===== src/rtl/fifo_pkg.sv =====
// fifo_pkg: helpers shared by the write- and read-side pointer controllers
// of the asynchronous FIFO.
//   bin2gray : binary -> reflected Gray code
//   gray2bin : reflected Gray code -> binary
// Both work on a fixed wide vector. Callers zero-extend their pointer into it
// and truncate the result, which is exact because leading zeros map to
// leading zeros in both directions.
package fifo_pkg;

   localparam int unsigned FIFO_CODE_W = 32;

   typedef logic [FIFO_CODE_W-1:0] fifo_code_t;

   function automatic fifo_code_t bin2gray(input fifo_code_t bin);
      return bin ^ (bin >> 1);
   endfunction

   function automatic fifo_code_t gray2bin(input fifo_code_t gray);
      fifo_code_t bin;
      bin = '0;
      bin[FIFO_CODE_W-1] = gray[FIFO_CODE_W-1];
      for (int unsigned i = 0; i < FIFO_CODE_W - 1; i++) begin
         bin[FIFO_CODE_W-2-i] = bin[FIFO_CODE_W-1-i] ^ gray[FIFO_CODE_W-2-i];
      end
      return bin;
   endfunction

endpackage


===== src/rtl/nff_synchronizer.sv =====
// nff_synchronizer: STAGES-deep flop chain that brings a multi-bit value
// (expected to be Gray coded, so at most one bit changes at a time) into the
// clk domain.
//   clk   - destination clock
//   rst_n - asynchronous active-low reset, clears every stage to 0
//   d     - asynchronous input
//   q     - synchronised output (last stage)
module nff_synchronizer #(
   parameter int unsigned WIDTH  = 1,
   parameter int unsigned STAGES = 2
) (
   input  logic             clk,
   input  logic             rst_n,
   input  logic [WIDTH-1:0] d,
   output logic [WIDTH-1:0] q
);

   logic [WIDTH-1:0] sync_q [STAGES];

   always_ff @(posedge clk or negedge rst_n) begin
      if (!rst_n) begin
         for (int unsigned i = 0; i < STAGES; i++) begin
            sync_q[i] <= '0;
         end
      end else begin
         sync_q[0] <= d;
         for (int unsigned i = 1; i < STAGES; i++) begin
            sync_q[i] <= sync_q[i-1];
         end
      end
   end

   assign q = sync_q[STAGES-1];

endmodule


===== src/rtl/w_ptr_full_ctrl.sv =====
// w_ptr_full_ctrl: write-side pointer and status controller of the async FIFO.
// Runs entirely in the w_clk domain.
//   w_clk         - write clock
//   wrst_n        - asynchronous active-low reset
//   w_en          - write request
//   r_ptr         - Gray read pointer from the read domain (asynchronous)
//   w_ptr         - registered Gray write pointer, to the read domain
//   w_addr        - binary memory write address
//   w_full        - registered full flag
//   w_almost_full - registered flag, level >= AFULL_THRESH
//   w_level       - registered write-side occupancy, 0..DEPTH
//   w_overflow    - sticky, set by a write attempt while full
// Status uses a synchronised (stale) read pointer, so it can over-report
// occupancy but never under-report it.
module w_ptr_full_ctrl
   import fifo_pkg::*;
#(
   parameter int unsigned ADDR_WIDTH   = 4,
   parameter int unsigned SYNC_STAGES  = 2,
   parameter int unsigned AFULL_THRESH = (1 << ADDR_WIDTH) - 2
) (
   input  logic                  w_clk,
   input  logic                  wrst_n,
   input  logic                  w_en,
   input  logic [ADDR_WIDTH:0]   r_ptr,
   output logic [ADDR_WIDTH:0]   w_ptr,
   output logic [ADDR_WIDTH-1:0] w_addr,
   output logic                  w_full,
   output logic                  w_almost_full,
   output logic [ADDR_WIDTH:0]   w_level,
   output logic                  w_overflow
);

   localparam int unsigned PW = ADDR_WIDTH + 1;

   // Full when the next Gray write pointer equals the synchronised read
   // pointer with its two MSBs inverted; XOR with this mask does the inversion.
   localparam logic [ADDR_WIDTH:0] FULL_MASK   = PW'(3) << (ADDR_WIDTH - 1);
   localparam logic [ADDR_WIDTH:0] AFULL_LEVEL = PW'(AFULL_THRESH);

   logic [ADDR_WIDTH:0] w_bin;
   logic [ADDR_WIDTH:0] w_bnext;
   logic [ADDR_WIDTH:0] w_gnext;
   logic [ADDR_WIDTH:0] wq_rptr;
   logic [ADDR_WIDTH:0] wq_rbin;
   logic [ADDR_WIDTH:0] level_next;
   logic                accept;
   logic                full_next;
   logic                afull_next;

   nff_synchronizer #(
      .WIDTH  (PW),
      .STAGES (SYNC_STAGES)
   ) u_rptr_sync (
      .clk   (w_clk),
      .rst_n (wrst_n),
      .d     (r_ptr),
      .q     (wq_rptr)
   );

   always_comb begin
      accept     = w_en & ~w_full;
      w_bnext    = w_bin + PW'(accept);
      w_gnext    = PW'(bin2gray(FIFO_CODE_W'(w_bnext)));
      wq_rbin    = PW'(gray2bin(FIFO_CODE_W'(wq_rptr)));
      // Modulo 2^(ADDR_WIDTH+1) subtraction stays correct across pointer wrap.
      level_next = w_bnext - wq_rbin;
      full_next  = (w_gnext == (wq_rptr ^ FULL_MASK));
      afull_next = (level_next >= AFULL_LEVEL);
   end

   always_ff @(posedge w_clk or negedge wrst_n) begin
      if (!wrst_n) begin
         w_bin         <= '0;
         w_ptr         <= '0;
         w_full        <= 1'b0;
         w_almost_full <= 1'b0;
         w_level       <= '0;
         w_overflow    <= 1'b0;
      end else begin
         w_bin         <= w_bnext;
         w_ptr         <= w_gnext;
         w_full        <= full_next;
         w_almost_full <= afull_next;
         w_level       <= level_next;
         w_overflow    <= w_overflow | (w_en & w_full);
      end
   end

   assign w_addr = w_bin[ADDR_WIDTH-1:0];

endmodule


===== config.mk =====
export PLATFORM = ihp-sg13g2
export DESIGN_NAME = w_ptr_full_ctrl
export DESIGN_NICKNAME = d
export VERILOG_FILES = /design/src/rtl/fifo_pkg.sv /design/src/rtl/nff_synchronizer.sv /design/src/rtl/w_ptr_full_ctrl.sv
export SDC_FILE = /design/constraint.sdc
export NUM_CORES = 1
export LEC_CHECK = 0
export BUFFER_PORTS_ARGS = -buffer_cell sg13g2_buf_2
export CAP_MARGIN = 10
export CELL_PAD_IN_SITES_DETAIL_PLACEMENT = 0
export CELL_PAD_IN_SITES_GLOBAL_PLACEMENT = 1
export CORE_AREA = 35 35 121 124
export DETAILED_ROUTE_END_ITERATION = 10
export DIE_AREA = 0 0 156 159
export PLACE_DENSITY_LB_ADDON = 0.1
export SLEW_MARGIN = 40
export SYNTH_ARGS = -nofsm -noshare
export SYNTH_HDL_FRONTEND = slang
export SYNTH_HIERARCHICAL = 1
export SYNTH_SLANG_ARGS = --single-unit

===== constraint.sdc =====
create_clock -name w_clk -period 4.26 [get_ports w_clk]
set_input_delay 0.426 -clock w_clk [delete_from_list [all_inputs] [get_ports w_clk]]
set_output_delay 0.426 -clock w_clk [all_outputs]
set_load 0.005 [all_outputs]

===== ihp-sg13g2_excerpts/config.mk =====
# Some lines of ihp-sg13g2/config.mk
# A value set with ?= is a default, which the design's own settings replace.
export DONT_USE_CELLS += \
sg13g2_lgcp_1 \
sg13g2_sighold \
sg13g2_slgcp_1 \
sg13g2_dfrbp_2
export IO_PLACER_V ?= Metal2
export IO_PLACER_H ?= Metal3
export CORE_MARGIN ?= 17.5
export PLACE_DENSITY ?= 0.65
export MIN_ROUTING_LAYER    ?= Metal2
export MAX_ROUTING_LAYER    ?= Metal5

===== ihp-sg13g2_excerpts/tech.lef =====
# Some lines of ihp-sg13g2/lef/sg13g2_tech.lef
LAYER Metal2
  TYPE ROUTING ;
  DIRECTION VERTICAL ;
  PITCH 0.48 ;
  WIDTH 0.20 ;
END Metal2
LAYER Metal3
  TYPE ROUTING ;
  DIRECTION HORIZONTAL ;
  PITCH 0.42 ;
  WIDTH 0.20 ;
END Metal3
LAYER Metal4
  TYPE ROUTING ;
  DIRECTION VERTICAL ;
  PITCH 0.48 ;
  WIDTH 0.20 ;
END Metal4
LAYER Metal5
  TYPE ROUTING ;
  DIRECTION HORIZONTAL ;
  PITCH 0.42 ;
  WIDTH 0.20 ;
END Metal5
# Some lines of ihp-sg13g2/lef/sg13g2_stdcell.lef
SITE CoreSite
  CLASS CORE ;
  SIZE 0.48 BY 3.78 ;
END CoreSite

===== ihp-sg13g2_excerpts/setRC.tcl =====
# Some lines of ihp-sg13g2/setRC.tcl
# kohm/um and pF/um, for estimates until the routed wires are extracted.
set_layer_rc -layer Metal2 -resistance 2.53519E-03 -capacitance 1.69121E-04
set_layer_rc -layer Metal3 -resistance 1.54329E-03 -capacitance 1.82832E-04
set_layer_rc -layer Metal4 -resistance 6.31424E-04 -capacitance 1.66454E-04
set_layer_rc -layer Metal5 -resistance 6.84051E-04 -capacitance 8.57431E-05
set_wire_rc -signal -resistance 2.07259E-03 -capacitance 1.73072E-04
set_wire_rc -clock -resistance 2.48603E-03 -capacitance 1.44812E-04

===== ihp-sg13g2_excerpts/cells.lib =====
/* Excerpt of the cell library that the flow read, with its values unchanged. Cells: for some kinds
   of gate, the type with the most instances after synthesis (run 1). Some cells of the worst setup
   path after synthesis (run 1) are included. Some of that path's arcs have their delay table, with
   only the index points near the path's slews and loads. Everything else is left out. */
/* ihp-sg13g2/lib/sg13g2_stdcell_typ_1p20V_25C.lib */
library (sg13g2_stdcell_typ_1p20V_25C) {
  delay_model : table_lookup;
  capacitive_load_unit (1,pf);
  leakage_power_unit : "1pW";
  time_unit : "1ns";
  voltage_unit : "1V";
  input_threshold_pct_fall : 50;
  input_threshold_pct_rise : 50;
  nom_temperature : 25;
  nom_voltage : 1.2;
  output_threshold_pct_fall : 50;
  output_threshold_pct_rise : 50;
  slew_lower_threshold_pct_fall : 20;
  slew_lower_threshold_pct_rise : 20;
  slew_upper_threshold_pct_fall : 80;
  slew_upper_threshold_pct_rise : 80;
  operating_conditions (sg13g2_stdcell_typ_1p20V_25C) {
    process : 1;
    temperature : 25;
    voltage : 1.2;
  }
  lu_table_template (TIMING_DELAY_7x7ds1) {
    variable_1 : input_net_transition;
    variable_2 : total_output_net_capacitance;
  }
  cell (sg13g2_a21oi_1) {
    area : 9.072;
    pin (Y) {
      direction : "output";
      function : "!((A1*A2)+B1)";
      max_capacitance : 0.3;
      timing () {
        related_pin : "A1";
        timing_sense : negative_unate;
        timing_type : combinational;
        cell_fall (TIMING_DELAY_7x7ds1) {
          index_1 ("0.0186, 0.0966");
          index_2 ("0.001, 0.0234");
          values ( \
            "0.0394872, 0.134277", \
            "0.0686326, 0.176287" \
          );
        }
      }
    }
    pin (A1) {
      direction : "input";
      capacitance : 0.00301392;
    }
    pin (A2) {
      direction : "input";
      capacitance : 0.00304949;
    }
    pin (B1) {
      direction : "input";
      capacitance : 0.00287829;
    }
  }
  cell (sg13g2_and4_2) {
    area : 16.3296;
    pin (X) {
      direction : "output";
      function : "(A*B*C*D)";
      max_capacitance : 0.6;
      timing () {
        related_pin : "C";
        timing_sense : positive_unate;
        timing_type : combinational;
        cell_rise (TIMING_DELAY_7x7ds1) {
          index_1 ("0.0186, 0.0966, 0.174");
          index_2 ("0.001, 0.0468");
          values ( \
            "0.164102, 0.26281", \
            "0.193103, 0.292539", \
            "0.216531, 0.317117" \
          );
        }
      }
    }
    pin (A) {
      direction : "input";
      capacitance : 0.00237367;
    }
    pin (B) {
      direction : "input";
      capacitance : 0.00249258;
    }
    pin (C) {
      direction : "input";
      capacitance : 0.00249039;
    }
    pin (D) {
      direction : "input";
      capacitance : 0.0024971;
    }
  }
  cell (sg13g2_dfrbpq_1) {
    area : 48.9888;
    cell_leakage_power : 510.516;
    pin (Q) {
      direction : "output";
      function : "IQ";
      max_capacitance : 0.3;
    }
    pin (CLK) {
      direction : "input";
      capacitance : 0.00276968;
    }
    pin (D) {
      direction : "input";
      capacitance : 0.00141962;
    }
    pin (RESET_B) {
      direction : "input";
      capacitance : 0.00508666;
    }
    ff (IQ,IQN) {
      clear : "RESET_B'";
      clocked_on : "CLK";
      next_state : "D";
    }
  }
  cell (sg13g2_inv_2) {
    area : 7.2576;
    pin (Y) {
      direction : "output";
      function : "!(A)";
      max_capacitance : 0.6;
      timing () {
        related_pin : "A";
        timing_sense : negative_unate;
        timing_type : combinational;
        cell_fall (TIMING_DELAY_7x7ds1) {
          index_1 ("0.174, 0.3294");
          index_2 ("0.001, 0.0468");
          values ( \
            "0.0429622, 0.15119", \
            "0.0539328, 0.201876" \
          );
        }
      }
    }
    pin (A) {
      direction : "input";
      capacitance : 0.00567488;
    }
  }
  cell (sg13g2_nand2_1) {
    area : 7.2576;
    cell_leakage_power : 81.2456;
    pin (Y) {
      direction : "output";
      function : "!(A*B)";
      max_capacitance : 0.3;
      timing () {
        related_pin : "B";
        timing_sense : negative_unate;
        timing_type : combinational;
        cell_rise (TIMING_DELAY_7x7ds1) {
          index_1 ("0.0186, 0.0966");
          index_2 ("0.001, 0.0234");
          values ( \
            "0.0264791, 0.090237", \
            "0.0522366, 0.133473" \
          );
        }
      }
    }
    pin (A) {
      direction : "input";
      capacitance : 0.00288593;
    }
    pin (B) {
      direction : "input";
      capacitance : 0.00297812;
    }
  }
  cell (sg13g2_nor2_1) {
    area : 7.2576;
    cell_leakage_power : 82.9235;
    pin (Y) {
      direction : "output";
      function : "!(A+B)";
      max_capacitance : 0.3;
    }
    pin (A) {
      direction : "input";
      capacitance : 0.00304068;
    }
    pin (B) {
      direction : "input";
      capacitance : 0.00291906;
    }
  }
  cell (sg13g2_nor2b_2) {
    area : 12.7008;
    pin (Y) {
      direction : "output";
      function : "!(A+!B_N)";
      max_capacitance : 0.6;
      timing () {
        related_pin : "B_N";
        timing_sense : positive_unate;
        timing_type : combinational;
        cell_rise (TIMING_DELAY_7x7ds1) {
          index_1 ("0.0186, 0.0966");
          index_2 ("0.001, 0.0468, 0.078");
          values ( \
            "0.0785573, 0.213982, 0.30378", \
            "0.116584, 0.252127, 0.34221" \
          );
        }
      }
    }
    pin (A) {
      direction : "input";
      capacitance : 0.00567165;
    }
    pin (B_N) {
      direction : "input";
      capacitance : 0.00268047;
    }
  }
  cell (sg13g2_o21ai_1) {
    area : 9.072;
    pin (Y) {
      direction : "output";
      function : "!((A1+A2)*B1)";
      max_capacitance : 0.3;
      timing () {
        related_pin : "A2";
        timing_sense : negative_unate;
        timing_type : combinational;
        cell_rise (TIMING_DELAY_7x7ds1) {
          index_1 ("0.0186, 0.0966, 0.174");
          index_2 ("0.001, 0.0234, 0.039");
          values ( \
            "0.0584838, 0.216364, 0.323736", \
            "0.0878974, 0.251992, 0.359716", \
            "0.108542, 0.286795, 0.394957" \
          );
        }
      }
    }
    pin (A1) {
      direction : "input";
      capacitance : 0.00337155;
    }
    pin (A2) {
      direction : "input";
      capacitance : 0.0033406;
    }
    pin (B1) {
      direction : "input";
      capacitance : 0.00320963;
    }
  }
  cell (sg13g2_xnor2_1) {
    area : 14.5152;
    cell_leakage_power : 194.767;
    pin (Y) {
      direction : "output";
      function : "!(A^B)";
      max_capacitance : 0.3;
      timing () {
        related_pin : "B";
        timing_sense : non_unate;
        timing_type : combinational;
        cell_rise (TIMING_DELAY_7x7ds1) {
          index_1 ("0.0186, 0.0966, 0.174");
          index_2 ("0.001, 0.0234, 0.039");
          values ( \
            "0.04714, 0.18021, 0.270233", \
            "0.0754391, 0.216223, 0.306536", \
            "0.0931871, 0.250497, 0.341779" \
          );
        }
      }
    }
    pin (A) {
      direction : "input";
      capacitance : 0.00562179;
    }
    pin (B) {
      direction : "input";
      capacitance : 0.00508831;
    }
  }
}

# [Word level (Yosys, flattened, before mapping)]
# Index checks and enable logic that the tools add are counted.
[totals] ff_bits=28 inputBits=8 out_inout_bits=17 elab_cells=22
[classes] n_bitwise=10 n_addsub=2 n_eq_ne=1 order_cmp=1
[ops] cell="adder 5 x 1 -> 5 bit" n=1
[ops] cell="equality test 5 bit" n=1
[ops] cell=">= comparator 5 x 4 -> 1 bit, second input constant" n=1
[ops] cell="subtractor 5 bit" n=1
[ops] cell="bitwise XOR 5 x 4 -> 5 bit" n=1
[ops] cell="bitwise XOR 1 bit" n=4
[ops] cell="AND 1 bit" n=2
[ops] cell="inverter 2 bit" n=1
[ops] cell="inverter 1 bit" n=1
[ops] cell="OR 1 bit" n=1

# [Longest topological paths before layout]
# Gate-level depths: netlist (run 1).
[depth] ltp_word=6 mapped_depth=10 ltp_nobuf=9

# [Cells and area by module]
# The synthesis (run 1) kept the hierarchy.
[modules_own_cells] module="w_ptr_full_ctrl" seq_area_each_um2=832.8 area_each_um2=2549.0 cells_per_inst=178 instances=1
[modules_own_cells] module="nff_synchronizer" seq_area_each_um2=489.9 area_each_um2=526.2 cells_per_inst=15 instances=1

# [Worst setup path after synthesis (run 1)]
# No wires, ideal clock.
[synth_timing] kind="in2reg" from="input port w_en" to="register w_almost_full" setup_time_ns=0.139 slack_ns=2.628 cell_stages=9 t_arrival_ns=1.493 n_path_buf=0 required_time_ns=4.121 cell_sequence="nor2b_2 -> and4_2 -> xnor2_1 -> inv_2 -> nand2_1 -> a21oi_1 -> o21ai_1 -> a21oi_1 -> nor4_1"
[synth_via] elab_chain_len=4
[synth_lines] element="start: declaration" line_no="w_ptr_full_ctrl.sv:24" rtl="input logic w_en,"
[synth_lines] element="AND 1 bit" line_no="w_ptr_full_ctrl.sv:62" rtl="accept = w_en & ~w_full;"
[synth_lines] element="adder 5 x 1 -> 5 bit" line_no="w_ptr_full_ctrl.sv:63" rtl="w_bnext = w_bin + PW'(accept);"
[synth_lines] element="via w_bnext[4]" line_no="w_ptr_full_ctrl.sv:42" rtl="logic [ADDR_WIDTH:0] w_bnext;"
[synth_lines] element="subtractor 5 bit" line_no="w_ptr_full_ctrl.sv:67" rtl="level_next = w_bnext - wq_rbin;"
[synth_lines] element=">= comparator 5 x 4 -> 1 bit" line_no="w_ptr_full_ctrl.sv:69" rtl="afull_next = (level_next >= AFULL_LEVEL);"
[synth_lines] element="via afull_next" line_no="w_ptr_full_ctrl.sv:49" rtl="logic afull_next;"
[synth_lines] element="end signal: assignment" line_no="w_ptr_full_ctrl.sv:84" rtl="w_almost_full <= afull_next;"
[synth_lines] element="end: declaration" line_no="w_ptr_full_ctrl.sv:29" rtl="output logic w_almost_full,"
# The timed path passes the listed nets, and every way through them passes these cells.

# [Worst setup path in the final report (run 1)]
[layout_timing] from="register u_rptr_sync.sync_q (netlist bit u_rptr_sync/q[4])" to="register w_almost_full"
[layout_via] elab_chain_len=6
[layout_lines] element="start: declaration" line_no="nff_synchronizer.sv:18" rtl="logic [WIDTH-1:0] sync_q [STAGES];"
[layout_lines] element="start signal: indexed assignment" line_no="nff_synchronizer.sv:28" rtl="sync_q[i] <= sync_q[i-1];"
[layout_lines] element="bitwise XOR 1 bit (4 in series)" line_no="fifo_pkg.sv:23" rtl="bin[FIFO_CODE_W-2-i] = bin[FIFO_CODE_W-1-i] ^ gray[FIFO_CODE_W-2-i];"
[layout_lines] element="subtractor 5 bit (*)" line_no="w_ptr_full_ctrl.sv:67"
[layout_lines] element=">= comparator 5 x 4 -> 1 bit (*)" line_no="w_ptr_full_ctrl.sv:69"
[layout_lines] element="via afull_next" line_no="w_ptr_full_ctrl.sv:49"
# The timed path passes the listed nets; every way through them passes the cells marked *.

# [Cells and area after synthesis (run 1), for the excerpt's cell types]
[synth_cell_usage] cell="dfrbpq_1" n=27 area_um2=1322.7
[synth_cell_usage] cell="xnor2_1" n=26 area_um2=377.4
[synth_cell_usage] cell="nor2_1" n=18 area_um2=130.6
[synth_cell_usage] cell="nand2_1" n=16 area_um2=116.1
[synth_cell_usage] cell="o21ai_1" n=11 area_um2=99.8
[synth_cell_usage] cell="a21oi_1" n=10 area_um2=90.7
[synth_cell_usage] cell="inv_2" n=4 area_um2=29.0
[synth_cell_usage] cell="and4_2" n=1 area_um2=16.3
[synth_cell_usage] cell="nor2b_2" n=1 area_um2=12.7
[synth_cell_usage] cell="types not in the excerpt (20)" n=79 area_um2=879.8
[synth_cell_usage] cell="all cells" n=193 area_um2=3075.2

# [Worst setup path after synthesis (run 1), arc by arc]
# No wires, ideal clock.
[synth_launch] kind="in2reg" port_arrival_ns=0.4260
[synth_path_arcs] cell="nor2b_2" arc="B_N to Y" edges="rise to rise" input_slew_ns=0.0000 fanout=6 load_cap_pF=0.0204 cell_delay_ns=0.1268 out_arrival_ns=0.5528
[synth_path_arcs] cell="and4_2" arc="C to X" edges="rise to rise" input_slew_ns=0.1054 fanout=1 load_cap_pF=0.0051 cell_delay_ns=0.2047 out_arrival_ns=0.7575
[synth_path_arcs] cell="xnor2_1" arc="B to Y" edges="rise to rise" input_slew_ns=0.0468 fanout=9 load_cap_pF=0.0319 cell_delay_ns=0.2425 out_arrival_ns=1.0001
[synth_path_arcs] cell="inv_2" arc="A to Y" edges="rise to fall" input_slew_ns=0.2889 fanout=7 load_cap_pF=0.0186 cell_delay_ns=0.1041 out_arrival_ns=1.1042
[synth_path_arcs] cell="nand2_1" arc="B to Y" edges="fall to rise" input_slew_ns=0.0781 fanout=2 load_cap_pF=0.0060 cell_delay_ns=0.0634 out_arrival_ns=1.1676
[synth_path_arcs] cell="a21oi_1" arc="B1 to Y" edges="rise to fall" input_slew_ns=0.0490 fanout=1 load_cap_pF=0.0032 cell_delay_ns=0.0367 out_arrival_ns=1.2043
[synth_path_arcs] cell="o21ai_1" arc="A2 to Y" edges="fall to rise" input_slew_ns=0.0635 fanout=1 load_cap_pF=0.0030 cell_delay_ns=0.0897 out_arrival_ns=1.2940
[synth_path_arcs] cell="a21oi_1" arc="A1 to Y" edges="rise to fall" input_slew_ns=0.0726 fanout=1 load_cap_pF=0.0030 cell_delay_ns=0.0690 out_arrival_ns=1.3630
[synth_path_arcs] cell="nor4_1" arc="A to Y" edges="fall to rise" input_slew_ns=0.0478 fanout=1 load_cap_pF=0.0014 cell_delay_ns=0.1302 out_arrival_ns=1.4932
[synth_path_end] t_arrival_ns=1.4932 required_time_ns=4.1212 slack_ns=2.6280

==> flow_metrics.py, run 1 <==
metrics = {
    "setup_path": {
        "cp.arrival_ns": 1.98,
        "slowest_delay_ns": 0.37,
        "cp_common_cell": "xnor2_1",
        "critPathCaptureType": "flip-flop",
        "required_ns": 4.34,
        "reg2reg_from": "u_rptr_sync/q[4]",
        "cp-startpoint": "u_rptr_sync/q[4]",
        "crit_chain": "xnor2_1 > xnor2_1 > a22oi_1 > nand3b_1 > a221oi_1 > nand4_1 > nand2_1 > nor4_1",
        "worst_path_max_delay_cell": "a221oi_1",
        "path_class": "flip-flop to flip-flop",
        "critical_path.startpoint_type": "flip-flop",
        "crit_fanout": 8,
    },
    "sta": {
        "tns_ns": 0,
        "fin_crit_sh_pct": 44.62,
        "drv_fanout": 0,
        "period_needed_ns": 1.901,
        "slew_headroom_pct": 83.35,
        "timing.hold.ws_ns": 0.1912,
        "rsz0062_at_grt": "false",
        "fmax_ghz": 0.5260,
        "setup_viol": 0,
        "hold_viol_final": 0,
        "layout_setup_ws_ns": 2.359,
        "slew_viol_final": 0,
        "skew_ns": 0.005260,
        "worst_pin_slew_ns": 0.4176,
    },
    "synth": {
        "synthDistinctLibCells": 29,
        "synth-xor-area-share_pct": 13.22,
        "synth_comb_area_leader": "simple AND/OR/NAND/NOR gates",
        "synthFlopType": "dfrbpq_1",
        "synth.avg_cell_area_um2": 15.93,
        "netlist_area_um2": 3075,
        "synth_nets": 201,
        "synth.area.mux_share_pct": 4.189,
        "synth_compound_area_share_pct": 11.56,
        "synth_seq_cells": 27,
        "synth_cells": 193,
        "synth_seq_area_share_pct": 43.01,
        "synth_warnings": 4,
        "yosys.area_share.simple_pct": 21.24,
    },
    "cts": {
        "cts_root_buf": "buf_4",
        "postCtsResizedCells": 0,
        "cts_setup_buffers": 0,
        "cts_tree": "built",
        "htreeDepth": 2,
        "cts_max_path_buffers": 2,
        "clkTransAtPathRegs_ns": 0.05,
        "clock-sinks": 27,
        "insertion_delay_ns": 0.19,
        "holdBufCountCts": 0,
        "cts_made_buffers": 5,
    },
    "cells_and_area": {
        "n_antenna_cell": 0,
        "fill_cells": 440,
        "drive_above_1_share_pct": 16.00,
        "layout_common_cells": "dfrbpq_1, xnor2_1, buf_2",
        "final_common_cell": "dfrbpq_1",
        "final_nets": 234,
        "stdcell_count": 225,
        "syn_to_final_growth_pct": 8.319,
    },
    "global_routing": {
        "grt_max_degree": 9,
        "grt_pass1_vias": 1430,
        "grt_pass1_wl_um": 8848,
        "grt_overflow_total": 0,
        "grt_use_total_pct": 3.061,
        "antenna_found_initial": 0,
    },
    "floorplan": {
        "die-area_um2": 24800,
        "fp-row-count": 22,
        "core_region_area_um2": 7145,
        "die_h_um": 159,
        "tap_cells": 0,
        "dieWidth_um": 156,
        "ios": 25,
        "initial_core_util_pct": 43.04,
    },
    "routing": {
        "vias_per_cell": 6.249,
        "dr.pass1.iters": 4,
        "routed_wl_um": 5597,
        "wl_metal4_um": 93,
        "vias": 1406,
        "ant_nets": 0,
        "drcViolationCount": 0,
        "routed-wl-metal3_um": 2691,
        "wl_per_cell_um": 24.88,
        "drt_iter0_drc": 109,
        "metal2_length_um": 2812,
    },
    "run": {
        "drv_cap": 0,
    },
    "power_and_ir_drop": {
        "p_per_area_nw_per_um2": 325.6,
        "cellLeakagePower_nw": 252.3,
        "ir_drop_mv": 2.903,
    },
    "placement": {
        "dp_hpwl_um": 4480,
        "dp_slack_ns": 2.296,
        "post-place-cells": 219,
        "port_buffers": 24,
        "place_congestion": 0.4994,
    },
    "worst_hold_path": {
        "min_from": "u_rptr_sync/sync_q[5]",
        "min_path_type": "flip-flop to flip-flop",
    },
    "outcome": {
        "status": "finished clean",
    },
}
## per-stage QoR
stage          total power, W  area [µm²]  util (%)
2_1_floorplan       0.0008600        3075         -
3_3_place_gp        0.0009992        3253     45.53
3_5_place_dp         0.001000        3253     45.53
4_1_cts              0.001101        3331     46.62
5_1_grt              0.001166        3331     46.62
6_report             0.001085        3331     46.62
## layer usage
layer	part of all wire [%]	vias to the layer above	global-route usage [%]
Metal4	1.7	0	0
Metal3	48	20	5.545
Metal1	-	747	-
Metal2	50	639	6.790
Metal5	0	-	0
## final cells by class
class                      instances  area (µm²)  area share, %
sequential                        27        1323          39.71
inverter                          11       67.13          2.015
timing repair buffer              38       319.3          9.586
clock buffer                       5       72.58          2.179
clock inverter                     1       5.443         0.1634
multi-input combinational        143        1544          46.35
## cell families (layout without fill, tap and decap cells)
group                     after synthesis  after routing
AOI/OAI and AO/OA                      34             34
DFF                                    27             27
muxes                                   6              6
buffers and inverters                  23             55
and+or+nand+nor                        75             75
xor gates and xnor gates               28             28
## critical path: cells and delay by family (launching register included)
kind            cells  cell delay [ns]
simple gates        4             0.43
compound gates      2             0.52
xor+xnor            2             0.56
flops               1             0.29
## synthesized netlist by cell type (3+ instances only)
library cell / instances / share of area, %
a221oi_1: 5 / 2.4
nor3_1: 4 / 1.2
a21oi_1: 10 / 3.0
nor2b_1: 5 / 1.5
inv_2: 4 / 0.94
inv_1: 7 / 1.2
nand4_1: 6 / 2.1
nand2_1: 16 / 3.8
mux2_1: 5 / 3.0
a22oi_1: 5 / 1.8
o21ai_1: 11 / 3.2
nand3_1: 11 / 3.2
buf_1: 7 / 1.7
dfrbpq_1: 27 / 43
xnor2_1: 26 / 12
a21o_1: 3 / 1.2
buf_4: 3 / 1.4
nor2_1: 18 / 4.2
nor4_1: 4 / 1.4
nand2b_1: 3 / 0.89
## sequential cells by signal, indices dropped and copies added, names as in the netlist
name	flops
w_full	1
w_almost_full	1
u_rptr_sync/sync_q	5
w_ptr	4
u_rptr_sync/q	5
w_overflow	1
w_level	5
w_bin	5
## power by group
group	internal [W]	switching, W
clock network	0.0000441	0.0000518
registers	0.000465	0.0000320
logic	0.000220	0.000272
## final timing paths
check | to | slack [ns] | cells past startpoint
setup / recovery | w_almost_full | 2.36 | 8
hold / removal | u_rptr_sync/q[0] | 0.19 | 0
setup reg to reg | w_almost_full | 2.36 | 8
hold reg to reg | u_rptr_sync/q[0] | 0.19 | 0
max in group asynchronous | w_full | 3.24 | 3
min in group asynchronous | u_rptr_sync/sync_q[6] | 0.44 | 1
(Power assumes the default switching activity.)
==> run 2: changes to the inputs <==
ABC_AREA = 1   (was not set)
CORE_AREA = 35 35 107 110   (was 35 35 121 124)
DIE_AREA = 0 0 142 145   (was 0 0 156 159)
clock period = 2 ns   (was 4.26 ns; I/O delays follow)
==> run 2 against run 1 <==
Effect of this change:
- sequential share of layout area increased by 15 points
- total power up 76%
- global-route usage is 0.77 points lower
- core utilization about the same
- maximum frequency up 36%
- combinational power rose by 36%
- die area shrank 17%
- area after synthesis fell by 31%
- routed wire length fell by 41%
==> flow_metrics.py, run 2 <==
metrics = {
    "floorplan": {
        "die-area_um2": 20590,
        "fp-row-count": 19,
        "ios": 25,
        "die_h_um": 145,
        "core_region_area_um2": 5137,
        "tap_cells": 0,
        "dieWidth_um": 142,
        "initial_core_util_pct": 41.19,
    },
    "global_routing": {
        "grt_max_degree": 9,
        "grt_overflow_total": 0,
        "antenna_found_initial": 0,
        "grt_pass1_vias": 733,
        "grt_use_total_pct": 2.294,
        "grt_pass1_wl_um": 4960,
    },
    "routing": {
        "dr.pass1.iters": 4,
        "drcViolationCount": 0,
        "vias": 712,
        "vias_per_cell": 5.159,
        "wl_metal4_um": 25,
        "drt_iter0_drc": 12,
        "routed-wl-metal3_um": 1729,
        "metal2_length_um": 1534,
        "routed_wl_um": 3289,
        "ant_nets": 0,
        "wl_per_cell_um": 23.83,
    },
    "synth": {
        "synth_seq_area_share_pct": 62.52,
        "synth_commonest_cells": "dfrbpq_1, nand2_1, xnor2_1",
        "synth_top_cell_by_area": "dfrbpq_1",
        "synth_nets": 118,
        "synth_cells": 110,
        "synth_most_common_cell": "dfrbpq_1",
        "synthDistinctLibCells": 17,
        "synth.avg_cell_area_um2": 19.23,
        "netlist_area_um2": 2116,
        "synth_seq_cells": 27,
        "yosys.area.top_type_share_pct": 62.52,
        "netlist_top_cells_area": "dfrbpq_1, xnor2_1, nand2_2",
        "synthFlopType": "dfrbpq_1",
        "synth_warnings": 4,
    },
    "cts": {
        "cts_setup_buffers": 0,
        "insertion_delay_ns": 0.19,
        "holdBufCountCts": 0,
        "cts_max_path_buffers": 2,
        "cts_tree": "built",
        "clkTransAtPathRegs_ns": 0.05,
        "cts_root_buf": "buf_4",
        "htreeDepth": 2,
        "clock-sinks": 27,
        "cts_made_buffers": 5,
        "postCtsResizedCells": 0,
    },
    "setup_path": {
        "reg2reg_from": "w_full",
        "path_buf_inv": 1,
        "r2r_slack_ns": 0.60,
        "rr_endpoint": "w_almost_full",
        "critical_path.startpoint_type": "flip-flop",
        "crit_fanout": 5,
        "r2r_cells": 13,
        "path_class": "flip-flop to flip-flop",
        "required_ns": 2.08,
        "cp.arrival_ns": 1.48,
        "crit_chain": "inv_4 > nand3_1 > xnor2_1 > xnor2_1 > nand2_2 > nand2_2 > nand2_2 > nand2_2 > nand2_1 > nand2_1 > nand2_2 > nand2_2 > nand2_1",
        "slowest_delay_ns": 0.25,
        "cp_common_cell": "nand2_2",
        "critPathCaptureType": "flip-flop",
        "worst_path_max_delay_cell": "xnor2_1",
        "crit_end": "w_almost_full",
        "cp-startpoint": "w_full",
        "critical_path_depth": 13,
        "crit_family": "simple AND/OR/NAND/NOR gates",
    },
    "run": {
        "drv_cap": 0,
    },
    "worst_hold_path": {
        "min_path_type": "input pin to flip-flop",
        "min_from": "r_ptr[0]",
    },
    "cells_and_area": {
        "final_nets": 147,
        "final_common_cell": "dfrbpq_1",
        "final_area_um2": 2397,
        "drive_above_1_share_pct": 33.33,
        "fill_cells": 317,
        "syn_to_final_growth_pct": 13.29,
        "layout_common_cells": "dfrbpq_1, buf_2, inv_1, nand2_1, xnor2_1",
        "stdcell_count": 138,
        "n_antenna_cell": 0,
    },
    "sta": {
        "hold_viol_final": 0,
        "worst_pin_slew_ns": 0.2466,
        "fin_crit_sh_pct": 69.80,
        "setup_viol": 0,
        "drv_fanout": 0,
        "layout_setup_ws_ns": 0.6041,
        "period_needed_ns": 1.396,
        "slew_viol_final": 0,
        "fmax_ghz": 0.7164,
        "slew_headroom_pct": 90.17,
        "rsz0062_at_grt": "false",
        "tns_ns": 0,
        "skew_ns": 0.002708,
    },
    "outcome": {
        "status": "finished clean",
    },
    "power_and_ir_drop": {
        "ir_drop_mv": 6.154,
        "cellLeakagePower_nw": 181.1,
        "p_per_area_nw_per_um2": 794.5,
        "power_w": 0.001904,
    },
    "placement": {
        "dpl-instance-area_um2": 2319,
        "dp_slack_ns": 0.5539,
        "post-place-cells": 132,
        "place_congestion": 0.4971,
        "port_buffers": 24,
        "dp_hpwl_um": 2726,
    },
}
-- run 2: cell types whose count changed after synthesis, moves of 4 or more --
| cell | previous run | this run |
|---|---|---|
| a22oi_1 | 5 | 0 |
| o21ai_1 | 11 | 1 |
| nand2_2 | 1 | 13 |
| nor2_1 | 18 | 0 |
| nor4_1 | 4 | 0 |
| xnor2_1 | 26 | 14 |
| mux2_1 | 5 | 0 |
| inv_1 | 7 | 13 |
| a221oi_1 | 5 | 0 |
| a21oi_1 | 10 | 1 |
| nand4_1 | 6 | 0 |
-- run 2: kinds of logic after synthesis --
group,synth area share (%)
simple gates,18.01
flops,62.52
buf+inv,6.432
xor+xnor,10.98
compound gates,2.058
-- run 2: worst min-delay path by stage --
stage	slack, ns	end	cells after the start
after floorplan	0.18	u_rptr_sync/q[0]	0
after global placement	0.18	u_rptr_sync/q[0]	0
after detailed placement	0.18	u_rptr_sync/q[2]	0
after CTS	0.08	u_rptr_sync/sync_q[5]	1
after global routing	0.07	u_rptr_sync/sync_q[5]	1
final	0.09	u_rptr_sync/sync_q[5]	1
-- run 2: final cells by class --
type,count,area (µm²),share of cell area (%)
Clock inverter,1,5.443,0.2271
Timing Repair Buffer,27,239.5,9.992
Multi-Input combinational cell,62,656.8,27.40
Inverter,16,99.79,4.164
Clock buffer,5,72.58,3.028
Sequential cell,27,1323,55.19
-- run 2: where the power goes --
| group | total [W] | switching, W | internal, W |
|---|---|---|---|
| combinational | 0.000666 | 0.000354 | 0.000313 |
| sequential | 0.00104 | 0.0000457 | 0.000993 |
| clock | 0.000199 | 0.000105 | 0.0000938 |
| total | 0.00190 | 0.000504 | 0.00140 |
-- run 2: through the flow --
step	hold WS (ns)	utilization [%]
3_3_place_gp	0.1839	45.14
3_5_place_dp	0.1842	45.14
5_1_grt	0.06632	46.66
2_1_floorplan	0.1836	-
6_report	0.08946	46.66
4_1_cts	0.08009	46.66
-- run 2: routing by layer --
metal   GRT usage, %  share of wire (%)
Metal2         4.995                 47
Metal5             0                  0
Metal3         4.231                 53
Metal4             0               0.76
==> run 3: changes to the inputs <==
ABC_AREA = 0   (was 1)
CORE_AREA = 35 35 121 124   (was 35 35 107 110)
DIE_AREA = 0 0 156 159   (was 0 0 142 145)
clock period = 1.35 ns   (was 2 ns; I/O delays follow)
==> run 3 against run 2 <==
Effect of this change:
- the flow now finishes with violations (setup timing)
- count of clock-buffer cells in the layout unchanged
- first-iteration DRC count increased to 10 times the previous value
- core utilization up 8.6 points
- critical path depth is 4 lower
- critical path type unchanged
- highest routed layer unchanged
- routed wire length increased by 96%
- clock skew up 0.0065 ns
- register-to-register slack got worse by 0.74 ns
- largest power group is now combinational logic
- global-route usage increased by 1.1 points
- largest cell class is now multi-input combinational cells
- maximum frequency down 5.9%
- clock power is 58% higher
- worst hold slack got worse by 0.069 ns
==> flow_metrics.py, run 3 (synthesis results as in run 1) <==
metrics = {
    "routing": {
        "vias": 1626,
        "ant_nets": 0,
        "wl_per_cell_um": 22.59,
        "drcViolationCount": 0,
        "vias_per_cell": 5.685,
        "dr.pass1.iters": 4,
        "drt_iter0_drc": 124,
        "routed_wl_um": 6462,
    },
    "sta": {
        "rsz0062_at_grt": "true",
        "worst_pin_slew_ns": 0.2517,
        "drv_fanout": 0,
        "skew_ns": 0.009185,
        "layout_setup_ws_ns": -0.1337,
        "setup_viol": 2,
        "slew_viol_final": 0,
        "hold_viol_final": 0,
        "slew_headroom_pct": 89.96,
        "period_needed_ns": 1.484,
        "fin_crit_sh_pct": 109.9,
        "fmax_ghz": 0.6740,
        "timing.hold.ws_ns": 0.02002,
    },
    "cells_and_area": {
        "stdcell_count": 286,
        "final_util_pct": 55.26,
        "drive_above_1_share_pct": 23.43,
        "syn_to_final_growth_pct": 28.38,
        "final_nets": 295,
        "fill_cells": 421,
        "n_antenna_cell": 0,
        "layout_common_cells": "buf_1, buf_2, xnor2_1",
        "final_common_cell": "buf_1",
    },
    "global_routing": {
        "grt_max_degree": 9,
        "antenna_found_initial": 0,
        "grt_use_total_pct": 3.370,
        "grt_overflow_total": 0,
        "grt_pass1_wl_um": 9727,
        "grt_pass1_vias": 1606,
    },
    "floorplan": {
        "dieWidth_um": 156,
        "die_h_um": 159,
        "tap_cells": 0,
        "ios": 25,
        "core_region_area_um2": 7145,
        "die-area_um2": 24800,
        "fp-row-count": 22,
        "initial_core_util_pct": 43.04,
    },
    "setup_path": {
        "cp.arrival_ns": 1.57,
        "path_class": "flip-flop to flip-flop",
        "r2r_slack_ns": -0.13,
        "critPathCaptureType": "flip-flop",
        "crit_fanout": 5,
        "required_ns": 1.43,
        "critical_path.startpoint_type": "flip-flop",
    },
    "cts": {
        "insertion_delay_ns": 0.20,
        "clock-sinks": 27,
        "cts_tree": "built",
        "cts_max_path_buffers": 2,
        "htreeDepth": 2,
        "holdBufCountCts": 0,
        "cts_made_buffers": 5,
        "cts_root_buf": "buf_4",
        "clkTransAtPathRegs_ns": 0.05,
    },
    "outcome": {
        "violations": "setup timing",
        "status": "finished with violations",
    },
    "placement": {
        "post-place-cells": 269,
        "port_buffers": 24,
        "dp_slack_ns": -0.1306,
        "place_congestion": 0.4986,
        "dp_hpwl_um": 5112,
    },
    "run": {
        "drv_cap": 0,
    },
    "power_and_ir_drop": {
        "switching_share_pct": 32.66,
        "ir_drop_mv": 10.91,
        "power_w": 0.003950,
        "p_comb_share_pct": 52.9,
        "clockPowerShare_pct": 7.9,
        "internal_power_w": 0.002660,
        "cellLeakagePower_nw": 219.7,
        "p_switching_w": 0.001290,
        "p_per_area_nw_per_um2": 1001,
        "power_frac_seq_pct": 39.2,
    },
    "worst_hold_path": {
        "min_path_type": "input pin to flip-flop",
    },
}
[run 3: cell count changes in the layout (fill, tap and decap cells not counted), moves of 8 or more]
cell and delta:
xnor2_1 +12, buf_2 +16, nand2_2 -11, o21ai_1 +10, buf_1 +50, a21oi_1 +8
nor2_1 +17
[run 3: path summary, 6_finish.rpt]
check	from	to	cells past startpoint
setup / recovery	w_bin[1]	w_level[4]	9
hold / removal	r_ptr[0]	u_rptr_sync/sync_q[5]	1
setup reg to reg	w_bin[1]	w_level[4]	9
hold reg to reg	u_rptr_sync/sync_q[5]	u_rptr_sync/q[0]	0
max in group asynchronous	wrst_n	w_ptr[2]	2
min in group asynchronous	wrst_n	u_rptr_sync/sync_q[5]	1
[run 3: stage by stage]
step | setup TNS [ns] | area, µm²
CTS | -0.1967 | 3823
finish | -0.2527 | 3948
detailed placement | -0.2334 | 3674
global placement | -0.1357 | 3674
floorplan | -0.2824 | 3094
global route | -0.5481 | 3948
[run 3: worst max-delay path: stages (launching register included)]
cell	delay, ns
dfrbpq_1	0.23
buf_2	0.11
nor2b_1	0.18
a221oi_1	0.13
o21ai_1	0.15
nand2_2	0.14
buf_1	0.10
mux2_1	0.14
nand3_1	0.09
xnor2_1	0.11
[run 3: cell type report]
type,instances,area (µm²),share of cell area (%)
clock buffers,5,72.58,1.838
clock inverters,1,5.443,0.1379
multi-input cells,143,1588,40.21
repair buffers,99,889.1,22.52
flip-flops and latches,27,1326,33.59
inverters,11,67.13,1.700
[run 3: metal layers]
metal | share of wire, % | vias up | GRT usage [%] | wire [µm]
Metal5 | 0 | - | 0 | 0
Metal2 | 52 | 711 | 7.817 | 3329
Metal1 | - | 870 | - | -
Metal3 | 45 | 45 | 5.744 | 2887
Metal4 | 3.8 | 0 | 0.1045 | 245
[run 3: power by group through the flow]
stage | Sequential (W) | Combinational (W) | Clock, W
2_1_floorplan | 0.00158 | 0.00113 | 0
6_report | 0.00155 | 0.00209 | 0.000314
4_1_cts | 0.00155 | 0.00195 | 0.000329
5_1_grt | 0.00157 | 0.00229 | 0.000345
3_5_place_dp | 0.00156 | 0.00189 | 0
3_3_place_gp | 0.00156 | 0.00185 | 0
[run 3: repair_timing]
item | 4_1_cts | 5_1_grt
setup buffers | 7 | 5
pin swaps | 7 | 18
resized for setup | 7 | 13
endpoints found under the setup margin | 3 | 7
